Note: the PDK is modified. The flow below ran on ASAP7 with modified .lib files, in which the cells' delays, pin capacitances and power were randomly rescaled. The results are therefore not those of the original ASAP7. The other PDK files (.lef, .gds, wire RC) are unchanged.

## config.mk

```make
export PLATFORM = asap7
export DESIGN_NAME = conv_result_requantizer
export DESIGN_NICKNAME = d
export VERILOG_FILES = /design/src/rtl/conv_result_requantizer_pkg.sv /design/src/rtl/rq_sync_fifo.sv /design/src/rtl/conv_result_requantizer.sv
export SDC_FILE = /design/constraint.sdc
export NUM_CORES = 1
export LEC_CHECK = 0
export ABC_AREA = 1
export BC_NLDM_LIB_FILES = /design/modified/asap7sc7p5t_AO_RVT_FF_nldm_211120.lib /design/modified/asap7sc7p5t_INVBUF_RVT_FF_nldm_220122.lib /design/modified/asap7sc7p5t_OA_RVT_FF_nldm_211120.lib /design/modified/asap7sc7p5t_SIMPLE_RVT_FF_nldm_211120.lib /design/modified/asap7sc7p5t_SEQ_RVT_FF_nldm_220123.lib
export BUFFER_PORTS_ARGS = -buffer_cell BUFx2_ASAP7_75t_R
export CORE_ASPECT_RATIO = 1.5
export CORE_MARGIN = 1
export CORE_UTILIZATION = 60
export CORNER = BC
export CTS_BUF_LIST = BUFx16f_ASAP7_75t_R
export DETAILED_ROUTE_END_ITERATION = 8
export HOLD_SLACK_MARGIN = 5.0
export MAX_ROUTING_LAYER = M5
export PLACE_DENSITY = 0.85
export SKIP_LAST_GASP = 1
export SYNTH_ARGS = -nofsm -noshare
export SYNTH_HDL_FRONTEND = slang
export SYNTH_SLANG_ARGS = --single-unit
```

## constraint.sdc

```tcl
# times in ps, capacitances in fF
create_clock -name clk -period 665 [get_ports clk]
set_input_delay 33.25 -clock clk [delete_from_list [all_inputs] [get_ports clk]]
set_output_delay 33.25 -clock clk [all_outputs]
set_load 3 [all_outputs]
```

## src/rtl/conv_result_requantizer_pkg.sv

```systemverilog
// Shared settings for the convolution datapath: sample widths and requantizer constants.
// The optional saturation counter in the requantizer is enabled by CONV_RQ_SAT_COUNT_EN.
package conv_result_requantizer_pkg;

    localparam int DATA_SIZE  = 16;
    localparam int EXTRA_BITS = 4;
    localparam int FULL_SIZE  = 2*DATA_SIZE + EXTRA_BITS;

    function automatic int clog2(input int value);
        int result;
        result = 0;
        for (int i = 0; i < 31; i++) begin
            if ((1 << i) < value) result = i + 1;
        end
        return result;
    endfunction

    localparam int RQ_SHIFT          = DATA_SIZE - 1;
    localparam int RQ_FIFO_DEPTH     = 8;
    localparam int RQ_FIFO_ADDR_SIZE = clog2(RQ_FIFO_DEPTH);
    localparam int RQ_WORD_SIZE      = DATA_SIZE + 1;

endpackage

```

## src/rtl/rq_sync_fifo.sv

```systemverilog
// Generic first-word-fall-through synchronous FIFO; a push into a full FIFO is
// accepted only when a pop happens on the same edge.
module rq_sync_fifo
    import conv_result_requantizer_pkg::*;
#(
    parameter int WIDTH = RQ_WORD_SIZE,
    parameter int DEPTH = RQ_FIFO_DEPTH
) (
    input  logic                      i_clk,
    input  logic                      i_rst_n,
    input  logic                      i_push,
    input  logic [WIDTH-1:0]          i_wdata,
    input  logic                      i_pop,
    output logic [WIDTH-1:0]          o_rdata,
    output logic                      o_full,
    output logic                      o_empty,
    output logic [clog2(DEPTH):0]     o_level
);

    localparam int AW = clog2(DEPTH);

    logic [WIDTH-1:0] r_mem [DEPTH];
    logic [AW-1:0]    r_wr_ptr;
    logic [AW-1:0]    r_rd_ptr;
    logic [AW:0]      r_level;
    logic             w_push;
    logic             w_pop;

    assign o_empty = (r_level == '0);
    assign o_full  = (r_level == (AW+1)'(DEPTH));
    assign o_level = r_level;
    assign w_pop   = i_pop & ~o_empty;
    assign w_push  = i_push & (~o_full | w_pop);
    assign o_rdata = o_empty ? '0 : r_mem[r_rd_ptr];

    always_ff @(posedge i_clk) begin
        if (!i_rst_n) begin
            r_wr_ptr <= '0;
            r_rd_ptr <= '0;
            r_level  <= '0;
        end else begin
            if (w_push) r_wr_ptr <= r_wr_ptr + AW'(1);
            if (w_pop)  r_rd_ptr <= r_rd_ptr + AW'(1);
            case ({w_push, w_pop})
                2'b10:   r_level <= r_level + (AW+1)'(1);
                2'b01:   r_level <= r_level - (AW+1)'(1);
                default: r_level <= r_level;
            endcase
        end
    end

    // When full with a simultaneous pop, the write lands in the slot being vacated.
    always_ff @(posedge i_clk) begin
        if (w_push) r_mem[r_wr_ptr] <= i_wdata;
    end

endmodule

```

## src/rtl/conv_result_requantizer.sv

```systemverilog
// Requantizes full-precision conv results (round-half-up shift + saturation) into a FWFT FIFO.
// Define CONV_RQ_SAT_COUNT_EN to add the saturating sat_count output.
module conv_result_requantizer #(
    parameter int DATA_SIZE  = conv_result_requantizer_pkg::DATA_SIZE,
    parameter int FULL_SIZE  = conv_result_requantizer_pkg::FULL_SIZE,
    parameter int RQ_SHIFT   = conv_result_requantizer_pkg::RQ_SHIFT,
    parameter int FIFO_DEPTH = conv_result_requantizer_pkg::RQ_FIFO_DEPTH
) (
    input  logic                                            clk,
    input  logic                                            reset_n,
    input  logic [FULL_SIZE-1:0]                            in_data,
    input  logic                                            in_valid,
    output logic [DATA_SIZE-1:0]                            out_data,
    output logic                                            out_sat,
    output logic                                            out_valid,
    input  logic                                            out_ready,
    output logic [conv_result_requantizer_pkg::clog2(FIFO_DEPTH):0] fifo_level,
    output logic                                            overflow
`ifdef CONV_RQ_SAT_COUNT_EN
    ,
    output logic [15:0]                                     sat_count
`endif
);

    import conv_result_requantizer_pkg::*;

    localparam int WORD_W = DATA_SIZE + 1;
    localparam int RND_SH = (RQ_SHIFT > 0) ? RQ_SHIFT - 1 : 0;
    localparam logic signed [FULL_SIZE:0] RND =
        (RQ_SHIFT > 0) ? ((FULL_SIZE+1)'(1) << RND_SH) : '0;
    localparam logic signed [FULL_SIZE:0] SAT_HI = (FULL_SIZE+1)'((2**(DATA_SIZE-1)) - 1);
    localparam logic signed [FULL_SIZE:0] SAT_LO = -((FULL_SIZE+1)'(2**(DATA_SIZE-1)));

    logic [1:0]                  r_vld_pipe;
    logic signed [FULL_SIZE:0]   w_ext;
    logic signed [FULL_SIZE:0]   w_rnd;
    logic signed [FULL_SIZE:0]   r_s1;
    logic [DATA_SIZE-1:0]        w_s2_data;
    logic                        w_s2_sat;
    logic [DATA_SIZE-1:0]        r_s2_data;
    logic                        r_s2_sat;
    logic [WORD_W-1:0]           w_rdata;
    logic                        w_full;
    logic                        w_empty;
    logic                        w_pop;
    logic                        w_drop;
    logic                        r_overflow;

    // One extra bit so the rounding add cannot wrap at the positive extreme.
    assign w_ext = $signed({in_data[FULL_SIZE-1], in_data});
    assign w_rnd = w_ext + RND;

    always_comb begin
        w_s2_sat  = 1'b0;
        w_s2_data = r_s1[DATA_SIZE-1:0];
        if (r_s1 > SAT_HI) begin
            w_s2_sat  = 1'b1;
            w_s2_data = {1'b0, {(DATA_SIZE-1){1'b1}}};
        end else if (r_s1 < SAT_LO) begin
            w_s2_sat  = 1'b1;
            w_s2_data = {1'b1, {(DATA_SIZE-1){1'b0}}};
        end
    end

    always_ff @(posedge clk) begin
        if (!reset_n) begin
            r_vld_pipe <= '0;
        end else begin
            r_vld_pipe <= {r_vld_pipe[0], in_valid};
        end
    end

    always_ff @(posedge clk) begin
        r_s1      <= w_rnd >>> RQ_SHIFT;
        r_s2_data <= w_s2_data;
        r_s2_sat  <= w_s2_sat;
    end

    rq_sync_fifo #(
        .WIDTH (WORD_W),
        .DEPTH (FIFO_DEPTH)
    ) u_fifo (
        .i_clk   (clk),
        .i_rst_n (reset_n),
        .i_push  (r_vld_pipe[1]),
        .i_wdata ({r_s2_sat, r_s2_data}),
        .i_pop   (w_pop),
        .o_rdata (w_rdata),
        .o_full  (w_full),
        .o_empty (w_empty),
        .o_level (fifo_level)
    );

    assign w_pop     = ~w_empty & out_ready;
    assign w_drop    = r_vld_pipe[1] & w_full & ~w_pop;
    assign out_valid = ~w_empty;
    assign out_data  = w_rdata[DATA_SIZE-1:0];
    assign out_sat   = w_rdata[DATA_SIZE];
    assign overflow  = r_overflow;

    always_ff @(posedge clk) begin
        if (!reset_n) begin
            r_overflow <= 1'b0;
        end else if (w_drop) begin
            r_overflow <= 1'b1;
        end
    end

`ifdef CONV_RQ_SAT_COUNT_EN
    logic [15:0] r_sat_count;

    always_ff @(posedge clk) begin
        if (!reset_n) begin
            r_sat_count <= '0;
        end else if (r_vld_pipe[1] && !w_drop && r_s2_sat && (r_sat_count != 16'hFFFF)) begin
            r_sat_count <= r_sat_count + 16'd1;
        end
    end

    assign sat_count = r_sat_count;
`endif

endmodule

```

## asap7_excerpts/config.mk

```make
# From asap7/config.mk (excerpt)
# A value set with ?= is a default, which the design's own settings replace.
export DONT_USE_CELLS          = *x1p*_ASAP7* *xp*_ASAP7*
export DONT_USE_CELLS          += SDF* ICG*
export IO_PLACER_H             ?= M4
export IO_PLACER_V             ?= M5
export MIN_ROUTING_LAYER       ?= M2
export MIN_CLK_ROUTING_LAYER   ?= M4
export MAX_ROUTING_LAYER       ?= M7
```

## asap7_excerpts/tech.lef

```lef
# From asap7/lef/asap7_tech_1x_201209.lef (excerpt)
LAYER M2
  TYPE ROUTING ;
  DIRECTION HORIZONTAL ;
  WIDTH 0.018 ;
  PITCH 0.045 0.036 ;
END M2
LAYER M3
  TYPE ROUTING ;
  DIRECTION VERTICAL ;
  PITCH 0.036 ;
  WIDTH 0.018 ;
END M3
LAYER M4
  TYPE ROUTING ;
  DIRECTION HORIZONTAL ;
  PITCH 0.048 ;
  WIDTH 0.024 ;
END M4
LAYER M5
  TYPE ROUTING ;
  DIRECTION VERTICAL ;
  PITCH 0.048 ;
  WIDTH 0.024 ;
END M5
LAYER M6
  TYPE ROUTING ;
  DIRECTION HORIZONTAL ;
  PITCH 0.064 ;
  WIDTH 0.032 ;
END M6
LAYER M7
  TYPE ROUTING ;
  DIRECTION VERTICAL ;
  PITCH 0.064 ;
  WIDTH 0.032 ;
  TYPE ROUTING ;
  DIRECTION VERTICAL ;
END M7
# From asap7/lef/asap7sc7p5t_28_R_1x_220121a.lef (excerpt)
SITE asap7sc7p5t
  CLASS CORE ;
  SIZE 0.054 BY 0.270 ;
END asap7sc7p5t
```

## asap7_excerpts/setRC.tcl

```tcl
# From asap7/setRC.tcl (excerpt)
# kohm/um and fF/um, for estimates until the routed wires are extracted.
set_layer_rc -layer M2 -resistance 4.62311E-02 -capacitance 1.84542E-01
set_layer_rc -layer M3 -resistance 3.63251E-02 -capacitance 1.53955E-01
set_layer_rc -layer M4 -resistance 2.03083E-02 -capacitance 1.89434E-01
set_layer_rc -layer M5 -resistance 1.93005E-02 -capacitance 1.71593E-01
set_layer_rc -layer M6 -resistance 1.18619E-02 -capacitance 1.76146E-01
set_layer_rc -layer M7 -resistance 1.25311E-02 -capacitance 1.47030E-01
set_wire_rc -signal -resistance 3.23151E-02 -capacitance 1.73323E-01
set_wire_rc -clock -resistance 5.13971E-02 -capacitance 1.44549E-01
```

## asap7_excerpts/modified/cells.lib

```liberty
/* Modified .lib (not the original ASAP7 values) */
/* Excerpt of the modified library that the flow read. It holds, for a selection of cell families,
   the type with the most total area after synthesis of run 1. It also covers part of the worst
   setup path after synthesis of run 1. Some of that path's arcs have their delay table, with only
   the index points near the path's slews and loads. Of an arc's conditions, only those that set its
   delay on the path are kept. The other tables are samples, cut to their first index points. All
   files have the units and conditions of the first. Everything else is left out. */
/* /design/modified/asap7sc7p5t_AO_RVT_FF_nldm_211120.lib (modified) */
library (asap7sc7p5t_AO_RVT_FF_nldm_211120) {
  delay_model : table_lookup;
  capacitive_load_unit (1,ff);
  leakage_power_unit : "1pW";
  time_unit : "1ps";
  voltage_unit : "1V";
  nom_voltage : 0.77;
  lu_table_template (delay_template_7x7_x1) {
    variable_1 : input_net_transition;
    variable_2 : total_output_net_capacitance;
  }
  cell (AO21x1_ASAP7_75t_R) {
    area : 0.08748;
    leakage_power () {
      value : 95.9577;
    }
    pin (Y) {
      direction : output;
      function : "(A1 * A2) + (B)";
      timing () {
        related_pin : "A1";
        timing_sense : positive_unate;
        timing_type : combinational;
        cell_rise (delay_template_7x7_x1) {
          index_1 ("5, 10, 20");
          index_2 ("0.72, 1.44");
          values ( \
            "22.396, 26.5276", \
            "23.9907, 28.129", \
            "26.631, 30.845" \
          );
        }
      }
    }
    pin (A1) {
      direction : input;
      capacitance : 0.74401;
      rise_capacitance : 0.74401;
      fall_capacitance : 0.733916;
    }
    pin (A2) {
      direction : input;
      capacitance : 0.761008;
      rise_capacitance : 0.761008;
      fall_capacitance : 0.760801;
    }
    pin (B) {
      direction : input;
      capacitance : 0.761356;
      rise_capacitance : 0.752182;
      fall_capacitance : 0.761356;
    }
  }
}
/* /design/modified/asap7sc7p5t_INVBUF_RVT_FF_nldm_220122.lib (modified) */
library (asap7sc7p5t_INVBUF_RVT_FF_nldm_211120) {
  lu_table_template (delay_template_7x7_x1) {
    variable_1 : input_net_transition;
    variable_2 : total_output_net_capacitance;
  }
  cell (BUFx2_ASAP7_75t_R) {
    area : 0.0729;
    leakage_power () {
      value : 172.218;
    }
    pin (Y) {
      direction : output;
      function : "A";
    }
    pin (A) {
      direction : input;
      capacitance : 0.802088;
      rise_capacitance : 0.802088;
      fall_capacitance : 0.801621;
    }
  }
  cell (BUFx3_ASAP7_75t_R) {
    area : 0.08748;
    pin (Y) {
      direction : output;
      function : "A";
      timing () {
        related_pin : "A";
        timing_sense : positive_unate;
        timing_type : combinational;
        cell_rise (delay_template_7x7_x1) {
          index_1 ("80, 160, 320");
          index_2 ("11.52, 23.04");
          values ( \
            "51.711, 67.269", \
            "61.0353, 76.4881", \
            "72.5055, 88.1316" \
          );
        }
      }
    }
    pin (A) {
      direction : input;
      capacitance : 0.963983;
      rise_capacitance : 0.963779;
      fall_capacitance : 0.963983;
    }
  }
  cell (INVx1_ASAP7_75t_R) {
    area : 0.04374;
    leakage_power () {
      value : 48.272;
    }
    pin (Y) {
      direction : output;
      function : "!A";
      timing () {
        related_pin : "A";
        timing_sense : negative_unate;
        timing_type : combinational;
        cell_fall (delay_template_7x7_x1) {
          index_1 ("20, 40");
          index_2 ("2.88, 5.76, 11.52");
          values ( \
            "21.3948, 31.6613, 51.3087", \
            "27.8545, 40.6024, 60.9513" \
          );
        }
      }
    }
    pin (A) {
      direction : input;
      capacitance : 0.923017;
      rise_capacitance : 0.922965;
      fall_capacitance : 0.923017;
    }
  }
}
/* /design/modified/asap7sc7p5t_OA_RVT_FF_nldm_211120.lib (modified) */
library (asap7sc7p5t_OA_RVT_FF_nldm_211120) {
  lu_table_template (delay_template_7x7_x1) {
    variable_1 : input_net_transition;
    variable_2 : total_output_net_capacitance;
  }
  power_lut_template (power_template_7x7_x1) {
    variable_1 : input_transition_time;
    variable_2 : total_output_net_capacitance;
  }
  cell (OA21x2_ASAP7_75t_R) {
    area : 0.10206;
    leakage_power () {
      value : 161.014;
    }
    pin (Y) {
      direction : output;
      function : "(A1 * B) + (A2 * B)";
      internal_power () {
        related_pin : "B";
        when : "(!A1 * A2)";
        rise_power (power_template_7x7_x1) {
          index_1 ("5, 10");
          index_2 ("1.44, 2.88, 5.76");
          values ( \
            "0.225522, 0.235959, 0.247589", \
            "0.219394, 0.229138, 0.241386" \
          );
        }
      }
    }
    pin (A1) {
      direction : input;
      capacitance : 0.661642;
      rise_capacitance : 0.652828;
      fall_capacitance : 0.661642;
    }
    pin (A2) {
      direction : input;
      capacitance : 0.693884;
      rise_capacitance : 0.693884;
      fall_capacitance : 0.69381;
    }
    pin (B) {
      direction : input;
      capacitance : 0.680863;
      rise_capacitance : 0.680863;
      fall_capacitance : 0.6733;
    }
  }
  cell (OAI21x1_ASAP7_75t_R) {
    area : 0.11664;
    pin (Y) {
      direction : output;
      function : "(!A1 * !A2) + (!B)";
      timing () {
        related_pin : "B";
        timing_sense : negative_unate;
        timing_type : combinational;
        when : "(!A1 * A2)";
        cell_fall (delay_template_7x7_x1) {
          index_1 ("40, 80, 160");
          index_2 ("1.44, 2.88, 5.76");
          values ( \
            "19.9885, 26.1321, 36.2059", \
            "25.0699, 33.2239, 46.2411", \
            "31.8811, 42.3394, 59.4594" \
          );
        }
      }
    }
    pin (A1) {
      direction : input;
      capacitance : 1.32595;
      rise_capacitance : 1.32595;
      fall_capacitance : 1.31066;
    }
    pin (A2) {
      direction : input;
      capacitance : 1.15444;
      rise_capacitance : 1.15304;
      fall_capacitance : 1.15444;
    }
    pin (B) {
      direction : input;
      capacitance : 1.47541;
      rise_capacitance : 1.47475;
      fall_capacitance : 1.47541;
    }
  }
}
/* /design/modified/asap7sc7p5t_SIMPLE_RVT_FF_nldm_211120.lib (modified) */
library (asap7sc7p5t_SIMPLE_RVT_FF_nldm_250407) {
  lu_table_template (delay_template_7x7) {
    variable_1 : input_net_transition;
    variable_2 : total_output_net_capacitance;
  }
  power_lut_template (power_template_7x7) {
    variable_1 : input_transition_time;
    variable_2 : total_output_net_capacitance;
  }
  cell (AND3x1_ASAP7_75t_R) {
    area : 0.08748;
    cell_leakage_power : 137.347;
    leakage_power () {
      value : 137.347;
    }
    pin (Y) {
      direction : output;
      function : "(A * B * C)";
      timing () {
        related_pin : "A";
        timing_sense : positive_unate;
        timing_type : combinational;
        cell_rise (delay_template_7x7) {
          index_1 ("5, 10, 20");
          index_2 ("0.72, 1.44");
          values ( \
            "21.1654, 24.6053", \
            "22.8528, 26.2735", \
            "26.1975, 29.6362" \
          );
        }
      }
    }
    pin (A) {
      direction : input;
      capacitance : 0.927717;
      rise_capacitance : 0.926439;
      fall_capacitance : 0.927717;
    }
    pin (B) {
      direction : input;
      capacitance : 0.869675;
      rise_capacitance : 0.869675;
      fall_capacitance : 0.853812;
    }
    pin (C) {
      direction : input;
      capacitance : 0.916492;
      rise_capacitance : 0.916492;
      fall_capacitance : 0.899539;
    }
  }
  cell (FAx1_ASAP7_75t_R) {
    area : 0.20412;
    cell_leakage_power : 203.602;
    leakage_power () {
      value : 203.602;
    }
    pin (CON) {
      direction : output;
      function : "(!A * !B) + (!A * !CI) + (!B * !CI)";
      timing () {
        related_pin : "A";
        timing_sense : negative_unate;
        timing_type : combinational;
        cell_rise (delay_template_7x7) {
          index_1 ("5, 10");
          index_2 ("0.72, 1.44");
          values ( \
            "22.3333, 28.3433", \
            "24.4866, 30.5169" \
          );
        }
      }
    }
    pin (SN) {
      direction : output;
      function : "(A * B * !CI) + (A * !B * CI) + (!A * B * CI) + (!A * !B * !CI)";
    }
    pin (A) {
      direction : input;
      capacitance : 2.12501;
      rise_capacitance : 2.12501;
      fall_capacitance : 2.12306;
    }
    pin (B) {
      direction : input;
      capacitance : 2.33166;
      rise_capacitance : 2.32826;
      fall_capacitance : 2.33166;
    }
    pin (CI) {
      direction : input;
      capacitance : 1.71734;
      rise_capacitance : 1.715;
      fall_capacitance : 1.71734;
    }
  }
  cell (NAND2x1_ASAP7_75t_R) {
    area : 0.08748;
    cell_leakage_power : 172.334;
    leakage_power () {
      value : 172.334;
    }
    pin (Y) {
      direction : output;
      function : "(!A) + (!B)";
      internal_power () {
        related_pin : "B";
        rise_power (power_template_7x7) {
          index_1 ("5, 10, 20");
          index_2 ("0.72, 1.44, 2.88");
          values ( \
            "0.450646, 0.492702, 0.531182", \
            "0.411016, 0.447504, 0.489944", \
            "0.397005, 0.418834, 0.448118" \
          );
        }
      }
    }
    pin (A) {
      direction : input;
      capacitance : 1.51057;
      rise_capacitance : 1.51057;
      fall_capacitance : 1.46343;
    }
    pin (B) {
      direction : input;
      capacitance : 1.51277;
      rise_capacitance : 1.51052;
      fall_capacitance : 1.51277;
    }
  }
  cell (NAND3x1_ASAP7_75t_R) {
    area : 0.16038;
    pin (Y) {
      direction : output;
      function : "(!A) + (!B) + (!C)";
      timing () {
        related_pin : "C";
        timing_sense : negative_unate;
        timing_type : combinational;
        cell_rise (delay_template_7x7) {
          index_1 ("20, 40");
          index_2 ("1.44, 2.88");
          values ( \
            "25.1752, 30.7835", \
            "33.5734, 40.2031" \
          );
        }
      }
    }
    pin (A) {
      direction : input;
      capacitance : 1.98895;
      rise_capacitance : 1.98278;
      fall_capacitance : 1.98895;
    }
    pin (B) {
      direction : input;
      capacitance : 1.93474;
      rise_capacitance : 1.93474;
      fall_capacitance : 1.87191;
    }
    pin (C) {
      direction : input;
      capacitance : 1.86677;
      rise_capacitance : 1.86677;
      fall_capacitance : 1.79719;
    }
  }
  cell (NOR2x1_ASAP7_75t_R) {
    area : 0.08748;
    cell_leakage_power : 90.8283;
    leakage_power () {
      value : 90.8283;
    }
    pin (Y) {
      direction : output;
      function : "(!A * !B)";
      timing () {
        related_pin : "B";
        timing_sense : negative_unate;
        timing_type : combinational;
        cell_rise (delay_template_7x7) {
          index_1 ("20, 40");
          index_2 ("1.44, 2.88, 5.76");
          values ( \
            "14.9971, 20.6242, 30.0659", \
            "19.0333, 26.3807, 37.9135" \
          );
        }
      }
    }
    pin (A) {
      direction : input;
      capacitance : 1.45985;
      rise_capacitance : 1.41069;
      fall_capacitance : 1.45985;
    }
    pin (B) {
      direction : input;
      capacitance : 1.47961;
      rise_capacitance : 1.47961;
      fall_capacitance : 1.47699;
    }
  }
  cell (OR4x1_ASAP7_75t_R) {
    area : 0.10206;
    cell_leakage_power : 114.727;
    leakage_power () {
      value : 114.727;
    }
    pin (Y) {
      direction : output;
      function : "(A) + (B) + (C) + (D)";
      timing () {
        related_pin : "A";
        timing_sense : positive_unate;
        timing_type : combinational;
        cell_rise (delay_template_7x7) {
          index_1 ("5, 10");
          index_2 ("0.72, 1.44");
          values ( \
            "12.0829, 14.5777", \
            "13.8094, 16.3072" \
          );
        }
      }
    }
    pin (A) {
      direction : input;
      capacitance : 0.663499;
      rise_capacitance : 0.663499;
      fall_capacitance : 0.661934;
    }
    pin (B) {
      direction : input;
      capacitance : 0.619781;
      rise_capacitance : 0.608165;
      fall_capacitance : 0.619781;
    }
    pin (C) {
      direction : input;
      capacitance : 0.618457;
      rise_capacitance : 0.605663;
      fall_capacitance : 0.618457;
    }
    pin (D) {
      direction : input;
      capacitance : 0.636747;
      rise_capacitance : 0.622837;
      fall_capacitance : 0.636747;
    }
  }
  cell (XOR2x2_ASAP7_75t_R) {
    area : 0.16038;
    cell_leakage_power : 257.084;
    leakage_power () {
      value : 257.084;
    }
    pin (Y) {
      direction : output;
      function : "(A * !B) + (!A * B)";
      timing () {
        related_pin : "A";
        timing_sense : non_unate;
        timing_type : combinational;
        cell_rise (delay_template_7x7) {
          index_1 ("5, 10");
          index_2 ("1.44, 2.88");
          values ( \
            "27.9304, 31.0563", \
            "29.7045, 32.8354" \
          );
        }
      }
    }
    pin (A) {
      direction : input;
      capacitance : 0.936076;
      rise_capacitance : 0.863596;
      fall_capacitance : 0.936076;
    }
    pin (B) {
      direction : input;
      capacitance : 1.01684;
      rise_capacitance : 1.01684;
      fall_capacitance : 1.01069;
    }
  }
}
/* /design/modified/asap7sc7p5t_SEQ_RVT_FF_nldm_220123.lib (modified) */
library (asap7sc7p5t_SEQ_RVT_FF_nldm_220123) {
  lu_table_template (delay_template_7x7) {
    variable_1 : input_net_transition;
    variable_2 : total_output_net_capacitance;
  }
  power_lut_template (passive_power_template_7x1) {
    variable_1 : input_transition_time;
  }
  cell (DFFHQNx1_ASAP7_75t_R) {
    area : 0.2916;
    leakage_power () {
      value : 314.959;
    }
    pin (QN) {
      direction : output;
      function : "IQN";
      timing () {
        related_pin : "CLK";
        timing_sense : non_unate;
        timing_type : rising_edge;
        cell_fall (delay_template_7x7) {
          index_1 ("5, 10");
          index_2 ("1.44, 2.88, 5.76, 11.52");
          values ( \
            "35.789, 41.5655, 50.4255, 65.2031", \
            "37.3171, 43.095, 51.954, 66.7169" \
          );
        }
      }
    }
    pin (CLK) {
      direction : input;
      capacitance : 0.553331;
      rise_capacitance : 0.548496;
      fall_capacitance : 0.553331;
      internal_power () {
        when : "(!D * !QN)";
        fall_power (passive_power_template_7x1) {
          index_1 ("5, 10, 20");
          values ( \
            "0.94162, 0.934019, 0.927255" \
          );
        }
      }
    }
    pin (D) {
      direction : input;
      capacitance : 0.658631;
      rise_capacitance : 0.658631;
      fall_capacitance : 0.656411;
    }
    ff (IQN,IQNN) {
      clocked_on : "CLK";
      next_state : "!D";
    }
  }
}
```

The following results are with the modified .lib, not the original.
The excerpt's cells in the synthesized netlist of run 1 --
Cells by type:
- DFFHQNx1 | number 191, area of all instances 55.696 µm²
- NAND2x1 | number 157, area of all instances 13.734 µm²
- OA21x2 | number 120, area of all instances 12.247 µm²
- AO21x1 | number 122, area of all instances 10.673 µm²
- OAI21x1 | number 66, area of all instances 7.698 µm²
- NOR2x1 | number 52, area of all instances 4.549 µm²
- INVx1 | number 79, area of all instances 3.455 µm²
- XOR2x2 | number 17, area of all instances 2.726 µm²
- BUFx2 | number 34, area of all instances 2.479 µm²
- AND3x1 | number 24, area of all instances 2.100 µm²
- OR4x1 | number 16, area of all instances 1.633 µm²
- BUFx3 | number 14, area of all instances 1.225 µm²
- NAND3x1 | number 2, area of all instances 0.321 µm²
- FAx1 | number 1, area of all instances 0.204 µm²
- types not in the excerpt (16) | number 56, area of all instances 6.969 µm²
- all cells | number 951, area of all instances 125.709 µm²

Cell delays on the worst setup path before layout of run 1 --
No wires, ideal clock.
Launch: path type register to output, launch clock arrival 0.0 ps
Arc by arc:
- DFFHQNx1 | pins CLK -> QN, edges rise -> fall, slew at the input 0.0 ps, fanout 3, load 4.23 fF, cell delay 44.2 ps, arrival at the output 44.2 ps
- NAND3x1 | pins C -> Y, edges fall -> rise, slew at the input 31.1 ps, fanout 2, load 2.08 fF, cell delay 32.6 ps, arrival at the output 76.8 ps
- INVx1 | pins A -> Y, edges rise -> fall, slew at the input 37.2 ps, fanout 3, load 3.27 fF, cell delay 28.6 ps, arrival at the output 105.4 ps
- NAND2x1 | pins B -> Y, edges fall -> rise, slew at the input 35.9 ps, fanout 9, load 12.76 fF, cell delay 68.7 ps, arrival at the output 174.1 ps
- BUFx3 | pins A -> Y, edges rise -> rise, slew at the input 113.5 ps, fanout 10, load 16.27 fF, cell delay 62.0 ps, arrival at the output 236.1 ps
- OAI21x1 | pins B -> Y, edges rise -> fall, slew at the input 55.7 ps, fanout 1, load 1.48 fF, cell delay 22.2 ps, arrival at the output 258.3 ps
- NOR2x1 | pins B -> Y, edges fall -> rise, slew at the input 27.5 ps, fanout 1, load 3.00 fF, cell delay 23.2 ps, arrival at the output 281.5 ps
End of the path: arrival time 281.5 ps, required time 631.8 ps, slack 350.3 ps

The following results are with the modified .lib, not the original.
==> results_dict.tcl, run 1 <==
set metrics [dict create \
    outcome "finished clean" \
    drt-initial-drc-count 130 \
    intPower_mw 1.42 \
    crit_path_end_kind "output pin" \
    seqCellArea_sq_um 55.7 \
    slew_headroom_pct 22.6 \
    fin_nets 1057 \
    clock_latency_ps 87 \
    overflow 0 \
    ios 63 \
    ys_warn_count 1 \
    finalSetupTns_ps 0 \
    postCtsSetupRepairBufs 0 \
    yosysSeqAreaShare_pct 44.3 \
    fin_crit_ps 546 \
    leakage_nw 166 \
    seqPwrFrac_pct 35.2 \
    grt_pass1_wl_um 3430 \
    ys.flop_type "DFFHQNx1" \
    min_from "in_data[18]" \
    synthCells 951 \
    crit_slowest_cell "INVx3" \
    wl_per_cell_um 1.78 \
    yosysTopAreaCell "DFFHQNx1" \
    postCtsResizedCells 0 \
    drc 0 \
    die_h_um 19.7 \
    synth_area_leaders "DFFHQNx1 44%, NAND2x1 11%, OA21x2 9.7%" \
    die_area_sq_um 273 \
    cts_root_buffer "BUFx16f" \
    htree_levels 4 \
    cts.sinks 191 \
    dp_hpwl_um 1260 \
    firstDrtPassIters 4 \
    hold_depth 4 \
    num_rows 65 \
    grt_pass1_vias 7493 \
    yosys_register_bits 191 \
    max_stage_delay_ps 152 \
    path_cells "INVx3, AO21x1, AND3x1, NOR2x1, BUFx2" \
    antenna_cells 0 \
    worstSetupPathType "flop to output pin" \
    r2r_slack_ps 227 \
    r2r_start "u_fifo.o_level[3]" \
    hold_violations 0 \
    p_clk_share_pct 38.6 \
    timing.final.crit_share_pct 82.1 \
    antenna_left 0 \
    die_w_um 13.8 \
    final_util_pct 67.7 \
    syn_area_sq_um 126 \
    wl_um 2060 \
    cts_buffers 17 \
    synthTopCellsByCount "191 x DFFHQNx1, 157 x NAND2x1, 122 x AO21x1" \
    area_growth_syn_to_layout_pct 11.3 \
    hp-class "input port to flop" \
    drv_slew 0 \
    syn_area_per_cell_sq_um 0.132 \
    min_to "r_s1[4]" \
    worstPathArrival_ps 513 \
    setup_violations 0 \
    crit_required_ps 632 \
    worstReg2RegEnd "u_fifo.r_mem[0][6]" \
    swShare_pct 26.9 \
    cts_tree "done" \
    cts_buffer_depth 2 \
    drv_cap 0 \
    timing.fmax_mhz 1830 \
    critical_path.max_fanout 51 \
    clock_skew_ps 12.9 \
    yosysUniqueCellTypes 30 \
    start_util_pct 60.8 \
    layout-drive-gt1-share_pct 28.5 \
    multi_input_area_sq_um 60.7 \
    ir_drop_v 0.00542 \
    vias 7739 \
    synth_nets 992 \
    power.density_nw_per_um2 13900 \
    yosysTopAreaCellShare_pct 44.3 \
    clkSlewWorstSetupHoldPaths_ps 20 \
    via_per_inst 6.68 \
    rsz0062_at_grt "no" \
    tightest_slew_ps 248 \
    grt_max_degree 52 \
    reg2reg_depth 7 \
    yosysMostFrequentCell "DFFHQNx1" \
    core_area_sq_um 207 \
    p_sw_mw 0.522 \
    holdBufCountCts 47 \
    cp-start-kind "flop" \
    async_flop_share_pct 0 \
    pwr-share-comb_pct 26.2 \
    fillers 977 \
    io_buffers 48 \
    track_usage_pct 12.4 \
    routabilityCongestion 0.557 \
]
## through the flow
step	cell area, sq um	instances	total power, mW	setup slack (ps)	hold WS (ps)
finish	140	1159	1.94	119	8.50
global route	140	1159	1.98	105	10.1
floorplan	126	951	1.11	350	35.2
global placement	128	1080	1.20	237	37.5
detailed placement	128	1080	1.20	232	38.0
CTS	140	1159	1.94	137	6.44
## cell type report
type                    instances  area share [%]
multi-input cells             619            43.4
flip-flops and latches        191            39.8
repair buffers                106            5.64
clock buffers                  21            4.82
well taps                     130            2.71
inverters                      81            2.61
clock inverters                11           0.969
## flip-flops by register name, indices dropped and copies added, names as in the netlist, named ones only
register         count
u_fifo.r_mem       136
r_s2_data           16
overflow             1
r_s2_sat             1
r_s1                22
r_vld_pipe           2
u_fifo.o_level       4
u_fifo.r_rd_ptr      3
u_fifo.r_wr_ptr      3
## worst max-delay path, delay by kind of cell, from the launching register on
kind | cells | cell delay (ps)
AOI/OAI and AO/OA | 1 | 57
DFF | 1 | 95
and+or+nand+nor | 2 | 48
buffers and inverters | 2 | 184
## how the worst max path moves through the flow
stage,to,cells after the start
2_1_floorplan,out_data[10],6
3_3_place_gp,out_data[12],5
3_5_place_dp,out_data[7],5
4_1_cts,out_data[7],5
5_1_grt,out_data[8],5
6_report,out_data[12],5
## power by group through the flow
stage / clock network (mW) / logic (mW) / registers (mW)
6_report: 0.749 / 0.508 / 0.682
5_1_grt: 0.764 / 0.528 / 0.684
3_3_place_gp: 0 / 0.496 / 0.703
2_1_floorplan: 0 / 0.423 / 0.684
4_1_cts: 0.750 / 0.510 / 0.682
3_5_place_dp: 0 / 0.499 / 0.704
## cell usage in the layout, fill, tap and decap left out
cell type	Yosys	final
AND2x2	4	4
AND2x4	1	1
AND3x1	24	24
AND3x2	1	1
AND4x1	3	3
AO21x1	122	122
AOI21x1	20	20
BUFx16f	0	21
BUFx2	34	95
BUFx3	14	11
CKINVDCx5p33	0	2
DFFHQNx1	191	190
DFFHQNx2	0	1
FAx1	1	1
INVx1	79	81
INVx2	1	1
INVx3	0	2
INVx4	0	2
INVx5	1	2
INVx6	0	2
NAND2x1	157	157
NAND2x2	1	1
NAND3x1	2	2
NOR2x1	52	52
NOR2x2	1	1
NOR3x1	1	1
OA21x2	120	120
OAI21x1	66	66
OR2x2	5	5
OR3x1	1	1
OR4x1	16	16
XNOR2x2	4	4
XOR2x2	17	17
## cells by family (layout without fill, tap and decap cells)
family | after synthesis | after routing | synth area share, %
AO/OA/AOI/OAI | 328 | 328 | 26.2
flip-flops | 191 | 191 | 44.3
buffers and inverters | 141 | 219 | 7.38
XOR/XNOR | 21 | 21 | 2.68
AND/OR/NAND/NOR | 269 | 269 | 19.3
adder cells (fa/ha/maj) | 1 | 1 | 0.162
## metal layers
| metal | vias up | global-route usage (%) | routed length, um |
|---|---|---|---|
| M7 | - | - | 0 |
| M2 | 4209 | 19.4 | 761 |
| M3 | 253 | 22.2 | 1160 |
| M1 | 3246 | - | - |
| M6 | 0 | - | 0 |
| M5 | 0 | 2.30 | 34 |
| M4 | 31 | 1.88 | 110 |
Power figures use the tool's default switching activity.
==> run 2, diff against run 1 <==
--- a/config.mk
+++ b/config.mk
@@ -5,7 +5,7 @@
 export SDC_FILE = /design/constraint.sdc
 export NUM_CORES = 1
 export LEC_CHECK = 0
-export ABC_AREA = 1
+export ABC_AREA = 0
 export BC_NLDM_LIB_FILES = /design/modified/asap7sc7p5t_AO_RVT_FF_nldm_211120.lib /design/modified/asap7sc7p5t_INVBUF_RVT_FF_nldm_220122.lib /design/modified/asap7sc7p5t_OA_RVT_FF_nldm_211120.lib /design/modified/asap7sc7p5t_SIMPLE_RVT_FF_nldm_211120.lib /design/modified/asap7sc7p5t_SEQ_RVT_FF_nldm_220123.lib
 export BUFFER_PORTS_ARGS = -buffer_cell BUFx2_ASAP7_75t_R
 export CORE_ASPECT_RATIO = 1.5
==> constraint.sdc (replaced) <==
# times in ps, capacitances in fF
create_clock -name clk -period 525 [get_ports clk]
set_input_delay 26.25 -clock clk [delete_from_list [all_inputs] [get_ports clk]]
set_output_delay 26.25 -clock clk [all_outputs]
set_load 3 [all_outputs]
The following results are with the modified .lib, not the original.
==> results_dict.tcl, run 2 <==
set metrics [dict create \
    outcome "finished clean" \
    drt-initial-drc-count 193 \
    hp-class "input port to flop" \
    cts_buffers 17 \
    hold_violations 0 \
    dp_slack_ps 126 \
    async_flop_share_pct 0 \
    grt_max_degree 45 \
    cts_root_buffer "BUFx16f" \
    fillers 1000 \
    fin_crit_ps 442 \
    synth_nets 994 \
    crit_slowest_cell "DFFHQNx3" \
    crit_path_end_kind "output pin" \
    timing.final.ws_setup_ps 83.5 \
    yosysUniqueCellTypes 34 \
    slew_headroom_pct 13.5 \
    largest-register "u_fifo.r_mem" \
    num_rows 66 \
    tightest_slew_ps 277 \
    wl_m2_um 815 \
    yosysTopAreaCell "DFFHQNx1" \
    timing.fmax_mhz 2260 \
    critical_path.max_fanout 30 \
    max_stage_delay_ps 88 \
    dp_hpwl_um 1490 \
    area_growth_syn_to_layout_pct 9.13 \
    syn_area_per_cell_sq_um 0.135 \
    syn_area_sq_um 129 \
    clock_skew_ps 7.85 \
    drc 0 \
    synthTopCellsByCount "191 x DFFHQNx1, 152 x AOI21x1, 148 x AND3x1" \
    timing.final.crit_share_pct 84.1 \
    vias 8443 \
    routabilityCongestion 0.591 \
    ir_drop_v 0.00584 \
    worstPathArrival_ps 415 \
    multi_input_area_sq_um 61.7 \
    antenna_cells 0 \
    die_w_um 14.0 \
    seqCellArea_sq_um 55.7 \
    m3_wirelength_um 1400 \
    drv_cap 0 \
    placed_cells 1058 \
    layout-drive-gt1-share_pct 28.4 \
    worstSetupPathType "flop to output pin" \
    track_usage_pct 14.4 \
    rsz0062_at_grt "no" \
    ios 63 \
    path_cells "BUFx3, NAND2x1, OA211x2, OR3x1, AND3x1, BUFx2" \
    yosysMostFrequentCell "DFFHQNx1" \
    die_h_um 19.9 \
    cts.sinks 191 \
    grt_pass1_wl_um 3860 \
    via_per_inst 7.33 \
    grt_pass1_vias 7978 \
    yosysSeqAreaShare_pct 43.3 \
    antenna_left 0 \
    start_util_pct 60.8 \
    io_buffers 48 \
    leakage_nw 171 \
    synth_area_leaders "DFFHQNx1 43%, AOI21x1 14%, AND3x1 10%" \
    overflow 0 \
    mostFrequentLayoutCell "DFFHQNx1" \
    final_cell_mix "190 x DFFHQNx1, 152 x AOI21x1, 148 x AND3x1" \
    fin_cells 1152 \
    ys_warn_count 1 \
    power.density_nw_per_um2 15700 \
    largest_reg_flops 136 \
    finalSetupTns_ps 0 \
    cts_buffer_depth 2 \
    clkSlewWorstSetupHoldPaths_ps 17 \
    fin_nets 1050 \
    top_regs "u_fifo.r_mem: 136 flops, r_s1: 22 flops, r_s2_data: 16 flops" \
    power_mw 2.20 \
    synthCells 953 \
    wl_um 2480 \
    drv_slew 0 \
    htree_levels 4 \
    yosysTopAreaCellShare_pct 43.3 \
    clock_latency_ps 83 \
    cts_tree "done" \
    wl_per_cell_um 2.15 \
    detailed_place.area_sq_um 129 \
    yosys_register_bits 191 \
    die_area_sq_um 278 \
    crit_required_ps 499 \
    core_area_sq_um 212 \
    wl_m4_um 188 \
    postCtsResizedCells 0 \
    firstDrtPassIters 4 \
    cp-start-kind "flop" \
    ys.flop_type "DFFHQNx1" \
    setup_violations 0 \
    postCtsSetupRepairBufs 0 \
    fin_area_sq_um 140 \
]
==> run 2: cell types whose count changed in the layout (fill, tap and decap cells not counted), sizes merged, moves of 24 or more <==
cell,delta
AOI21,+132
OA21,-115
NOR2,-49
OAI21,-64
OR3,+38
AO21,-117
OA211,+72
AND3,+123
NAND2,-72
AND2,+24
==> run 2: cells by family after synthesis <==
kind of cell	after synthesis	share of synthesized area (%)
XOR/XNOR	22	2.74
buffers and inverters	170	8.77
AND/OR/NAND/NOR	331	23.5
adder cells (fa/ha/maj)	1	0.159
flip-flops	191	43.3
AO/OA/AOI/OAI	238	21.5
==> run 2: report_power, final <==
| group | switching [mW] | internal [mW] |
|---|---|---|
| logic | 0.246 | 0.283 |
| clock network | 0.262 | 0.547 |
| registers | 0.0734 | 0.787 |
==> run 2: worst max-delay path, delay by kind of cell, from the launching register on <==
family	cells	cell delay (ps)
compound gates	1	48
buf+inv	2	108
flops	1	88
simple gates	3	72
==> run 2: metrics by stage <==
step	hold slack, ps	utilization [%]
after floorplan	33.2	-
after global placement	38.6	61.1
after detailed placement	38.5	61.1
after CTS	5.42	66.3
after global routing	7.69	66.3
final	9.07	66.3
==> run 2: layout make-up <==
type / instances / share of cell area (%)
multi-input combinational: 592 / 43.9
sequential: 191 / 39.7
timing repair buffer: 119 / 6.33
clock buffer: 17 / 3.88
inverter: 88 / 2.75
tap: 132 / 2.74
clock inverter: 13 / 0.675
==> run 2: path summary, 6_finish.rpt <==
check                     from                  end  slack [ps]  cells past startpoint
max                       flop          out_data[1]          83                      6
min                    reset_n                 flop           9                      3
max reg2reg  u_fifo.o_level[2]  u_fifo.r_mem[2][12]         110                      5
min reg2reg            r_s1[6]         r_s2_data[6]          38                      1
==> run 2: what timing repair did <==
action                     in CTS  in global routing
setup endpoints to repair       0                  0
hold endpoints to repair       35                  0
hold buffers                   64                  0
==> run 2: per-layer routing <==
| layer | vias to the layer above | GRT usage, % | part of all wire [%] |
|---|---|---|---|
| M1 | 3354 | - | - |
| M2 | 4591 | 21.6 | 33 |
| M3 | 450 | 26.3 | 57 |
| M4 | 48 | 2.09 | 7.6 |
| M5 | 0 | 2.75 | 2.9 |
| M6 | 0 | - | 0 |
| M7 | - | - | 0 |
==> run 3, diff against run 2 <==
--- a/config.mk
+++ b/config.mk
@@ -10,13 +10,13 @@
 export BUFFER_PORTS_ARGS = -buffer_cell BUFx2_ASAP7_75t_R
 export CORE_ASPECT_RATIO = 1.5
 export CORE_MARGIN = 1
-export CORE_UTILIZATION = 60
+export CORE_UTILIZATION = 55
 export CORNER = BC
 export CTS_BUF_LIST = BUFx16f_ASAP7_75t_R
 export DETAILED_ROUTE_END_ITERATION = 8
 export HOLD_SLACK_MARGIN = 5.0
 export MAX_ROUTING_LAYER = M5
-export PLACE_DENSITY = 0.85
+export PLACE_DENSITY = 0.82
 export SKIP_LAST_GASP = 1
 export SYNTH_ARGS = -nofsm -noshare
 export SYNTH_HDL_FRONTEND = slang
==> constraint.sdc (replaced) <==
# times in ps, capacitances in fF
create_clock -name clk -period 387 [get_ports clk]
set_input_delay 19.35 -clock clk [delete_from_list [all_inputs] [get_ports clk]]
set_output_delay 19.35 -clock clk [all_outputs]
set_load 3 [all_outputs]
The following results are with the modified .lib, not the original.
==> results_dict.tcl, run 3 (synthesized netlist as in run 2, its figures left out) <==
set metrics [dict create \
    clock_skew_ps 10.5 \
    leakage_nw 178 \
    ir_drop_v 0.00658 \
    cts_tree "done" \
    final_cell_mix "190 x DFFHQNx1, 152 x AOI21x1, 148 x AND3x1" \
    timing.final.crit_share_pct 96.1 \
    timing.fmax_mhz 2690 \
    area_growth_syn_to_layout_pct 12.4 \
    die_h_um 20.7 \
    drv_slew 0 \
    antenna_cells 0 \
    via_per_inst 7.26 \
    finalSetupTns_ps 0 \
    crit_slowest_cell "DFFHQNx3" \
    routabilityCongestion 0.596 \
    tightest_slew_ps 169 \
    drv_cap 0 \
    pwr-share-comb_pct 24.7 \
    wl_m2_um 837 \
    die_w_um 14.5 \
    mostFrequentLayoutCell "DFFHQNx1" \
    layout-drive-gt1-share_pct 30.3 \
    rsz0062_at_grt "no" \
    largest_reg_flops 136 \
    track_usage_pct 13.9 \
    dp_hpwl_um 1610 \
    crit_required_ps 368 \
    cts.sinks 191 \
    clock_latency_ps 86 \
    cts_root_buffer "BUFx16f" \
    cp-start-kind "flop" \
    drc 0 \
    r2r_slack_ps 29 \
    drt-initial-drc-count 177 \
    grt_pass1_vias 8297 \
    cts_buffer_depth 2 \
    wl_m4_um 221 \
    wl_um 2550 \
    grt_pass1_wl_um 4070 \
    ios 63 \
    firstDrtPassIters 4 \
    clkSlewWorstSetupHoldPaths_ps 19 \
    max_stage_delay_ps 68 \
    setup_violations 0 \
    swShare_pct 26.6 \
    largest-register "u_fifo.r_mem" \
    critical_path.max_fanout 30 \
    path_cells "BUFx10, NAND2x1, OA211x2, OR3x1, AND3x1, BUFx2" \
    hp-class "input port to flop" \
    m3_wirelength_um 1440 \
    fillers 1068 \
    cts_buffers 17 \
    crit_path_end_kind "output pin" \
    start_util_pct 55.6 \
    outcome "finished clean" \
    vias 8579 \
    num_rows 69 \
    wl_per_cell_um 2.16 \
    die_area_sq_um 300 \
    power_mw 3.17 \
    hold_violations 0 \
    fin_crit_ps 372 \
    htree_levels 4 \
    grt_max_degree 37 \
    slew_headroom_pct 47.2 \
    io_buffers 48 \
    fin_nets 1072 \
    p_sw_mw 0.844 \
    intPower_mw 2.33 \
    overflow 0 \
    core_area_sq_um 231 \
    seqPwrFrac_pct 36.2 \
    worstPathArrival_ps 353 \
    worstSetupPathType "flop to output pin" \
    top_regs "u_fifo.r_mem: 136 flops, r_s1: 22 flops, r_s2_data: 16 flops" \
    p_clk_share_pct 39.1 \
    antenna_left 0 \
    power.density_nw_per_um2 21900 \
]
## run 3: cell types whose count changed in the layout (fill, tap and decap cells not counted), moves of 2 or more
cell          change
BUFx3            +10
BUFx4f            +2
INVx6             +2
CKINVDCx6p67      +2
INVx1             -2
BUFx10            +2
BUFx2             +6
INVx2             -3
BUFx16f           +2
## run 3: cell type report
| class | instances | area, sq um | share of cell area, % |
|---|---|---|---|
| inverters | 88 | 3.88 | 2.68 |
| clock inverters | 13 | 1.94 | 1.34 |
| repair buffers | 141 | 11.3 | 7.78 |
| flip-flops and latches | 191 | 55.7 | 38.5 |
| clock buffers | 19 | 6.09 | 4.21 |
| multi-input cells | 592 | 61.7 | 42.7 |
| well taps | 138 | 4.02 | 2.78 |
## run 3: what timing repair did
item,CTS,global route
pin swaps,0,0
endpoints found under the setup margin,16,14
gates resized for setup,2,4
hold buffers,70,0
setup buffers,1,1
endpoints found under the hold margin,37,0
## run 3: critical path, delay by kind of cell (launching register included)
family | cells | cell delay [ps]
buffers and inverters | 2 | 76
DFF | 1 | 68
and+or+nand+nor | 3 | 62
AOI/OAI and AO/OA | 1 | 42
## run 3: power groups by stage
stage	Combinational, mW	Sequential [mW]	Clock, mW
after floorplan	0.600	1.16	0
after global placement	0.716	1.20	0
after detailed placement	0.720	1.20	0
after CTS	0.765	1.16	1.24
after global routing	0.812	1.15	1.27
final	0.784	1.15	1.24
## run 3: per-layer routing
layer | part of all wire (%) | global-route usage [%] | vias to the layer above
M1 | - | - | 3400
M2 | 33 | 21.6 | 4712
M3 | 57 | 24.9 | 422
M4 | 8.7 | 2.10 | 45
M5 | 1.8 | 2.39 | 0
M6 | 0 | - | 0
M7 | 0 | - | -
## run 3: final timing paths
kind,start,end,cells after the start
setup / recovery,flop,out_data[4],6
hold / removal,in_data[14],r_s1[0],4
setup reg to reg,u_fifo.o_level[1],u_fifo.o_level[2],8
hold reg to reg,r_s1[11],r_s2_data[11],1
## run 3: stage by stage
step	util [%]	std cells	setup slack, ps	hold slack [ps]	instance area [sq um]
6_report	62.5	1182	14.9	7.82	145
2_1_floorplan	-	953	21.8	26.3	129
5_1_grt	62.5	1182	6.62	6.81	145
3_3_place_gp	56.6	1078	35.6	38.2	131
4_1_cts	62.4	1181	1.18	5.58	144
3_5_place_dp	56.6	1078	33.5	37.6	131
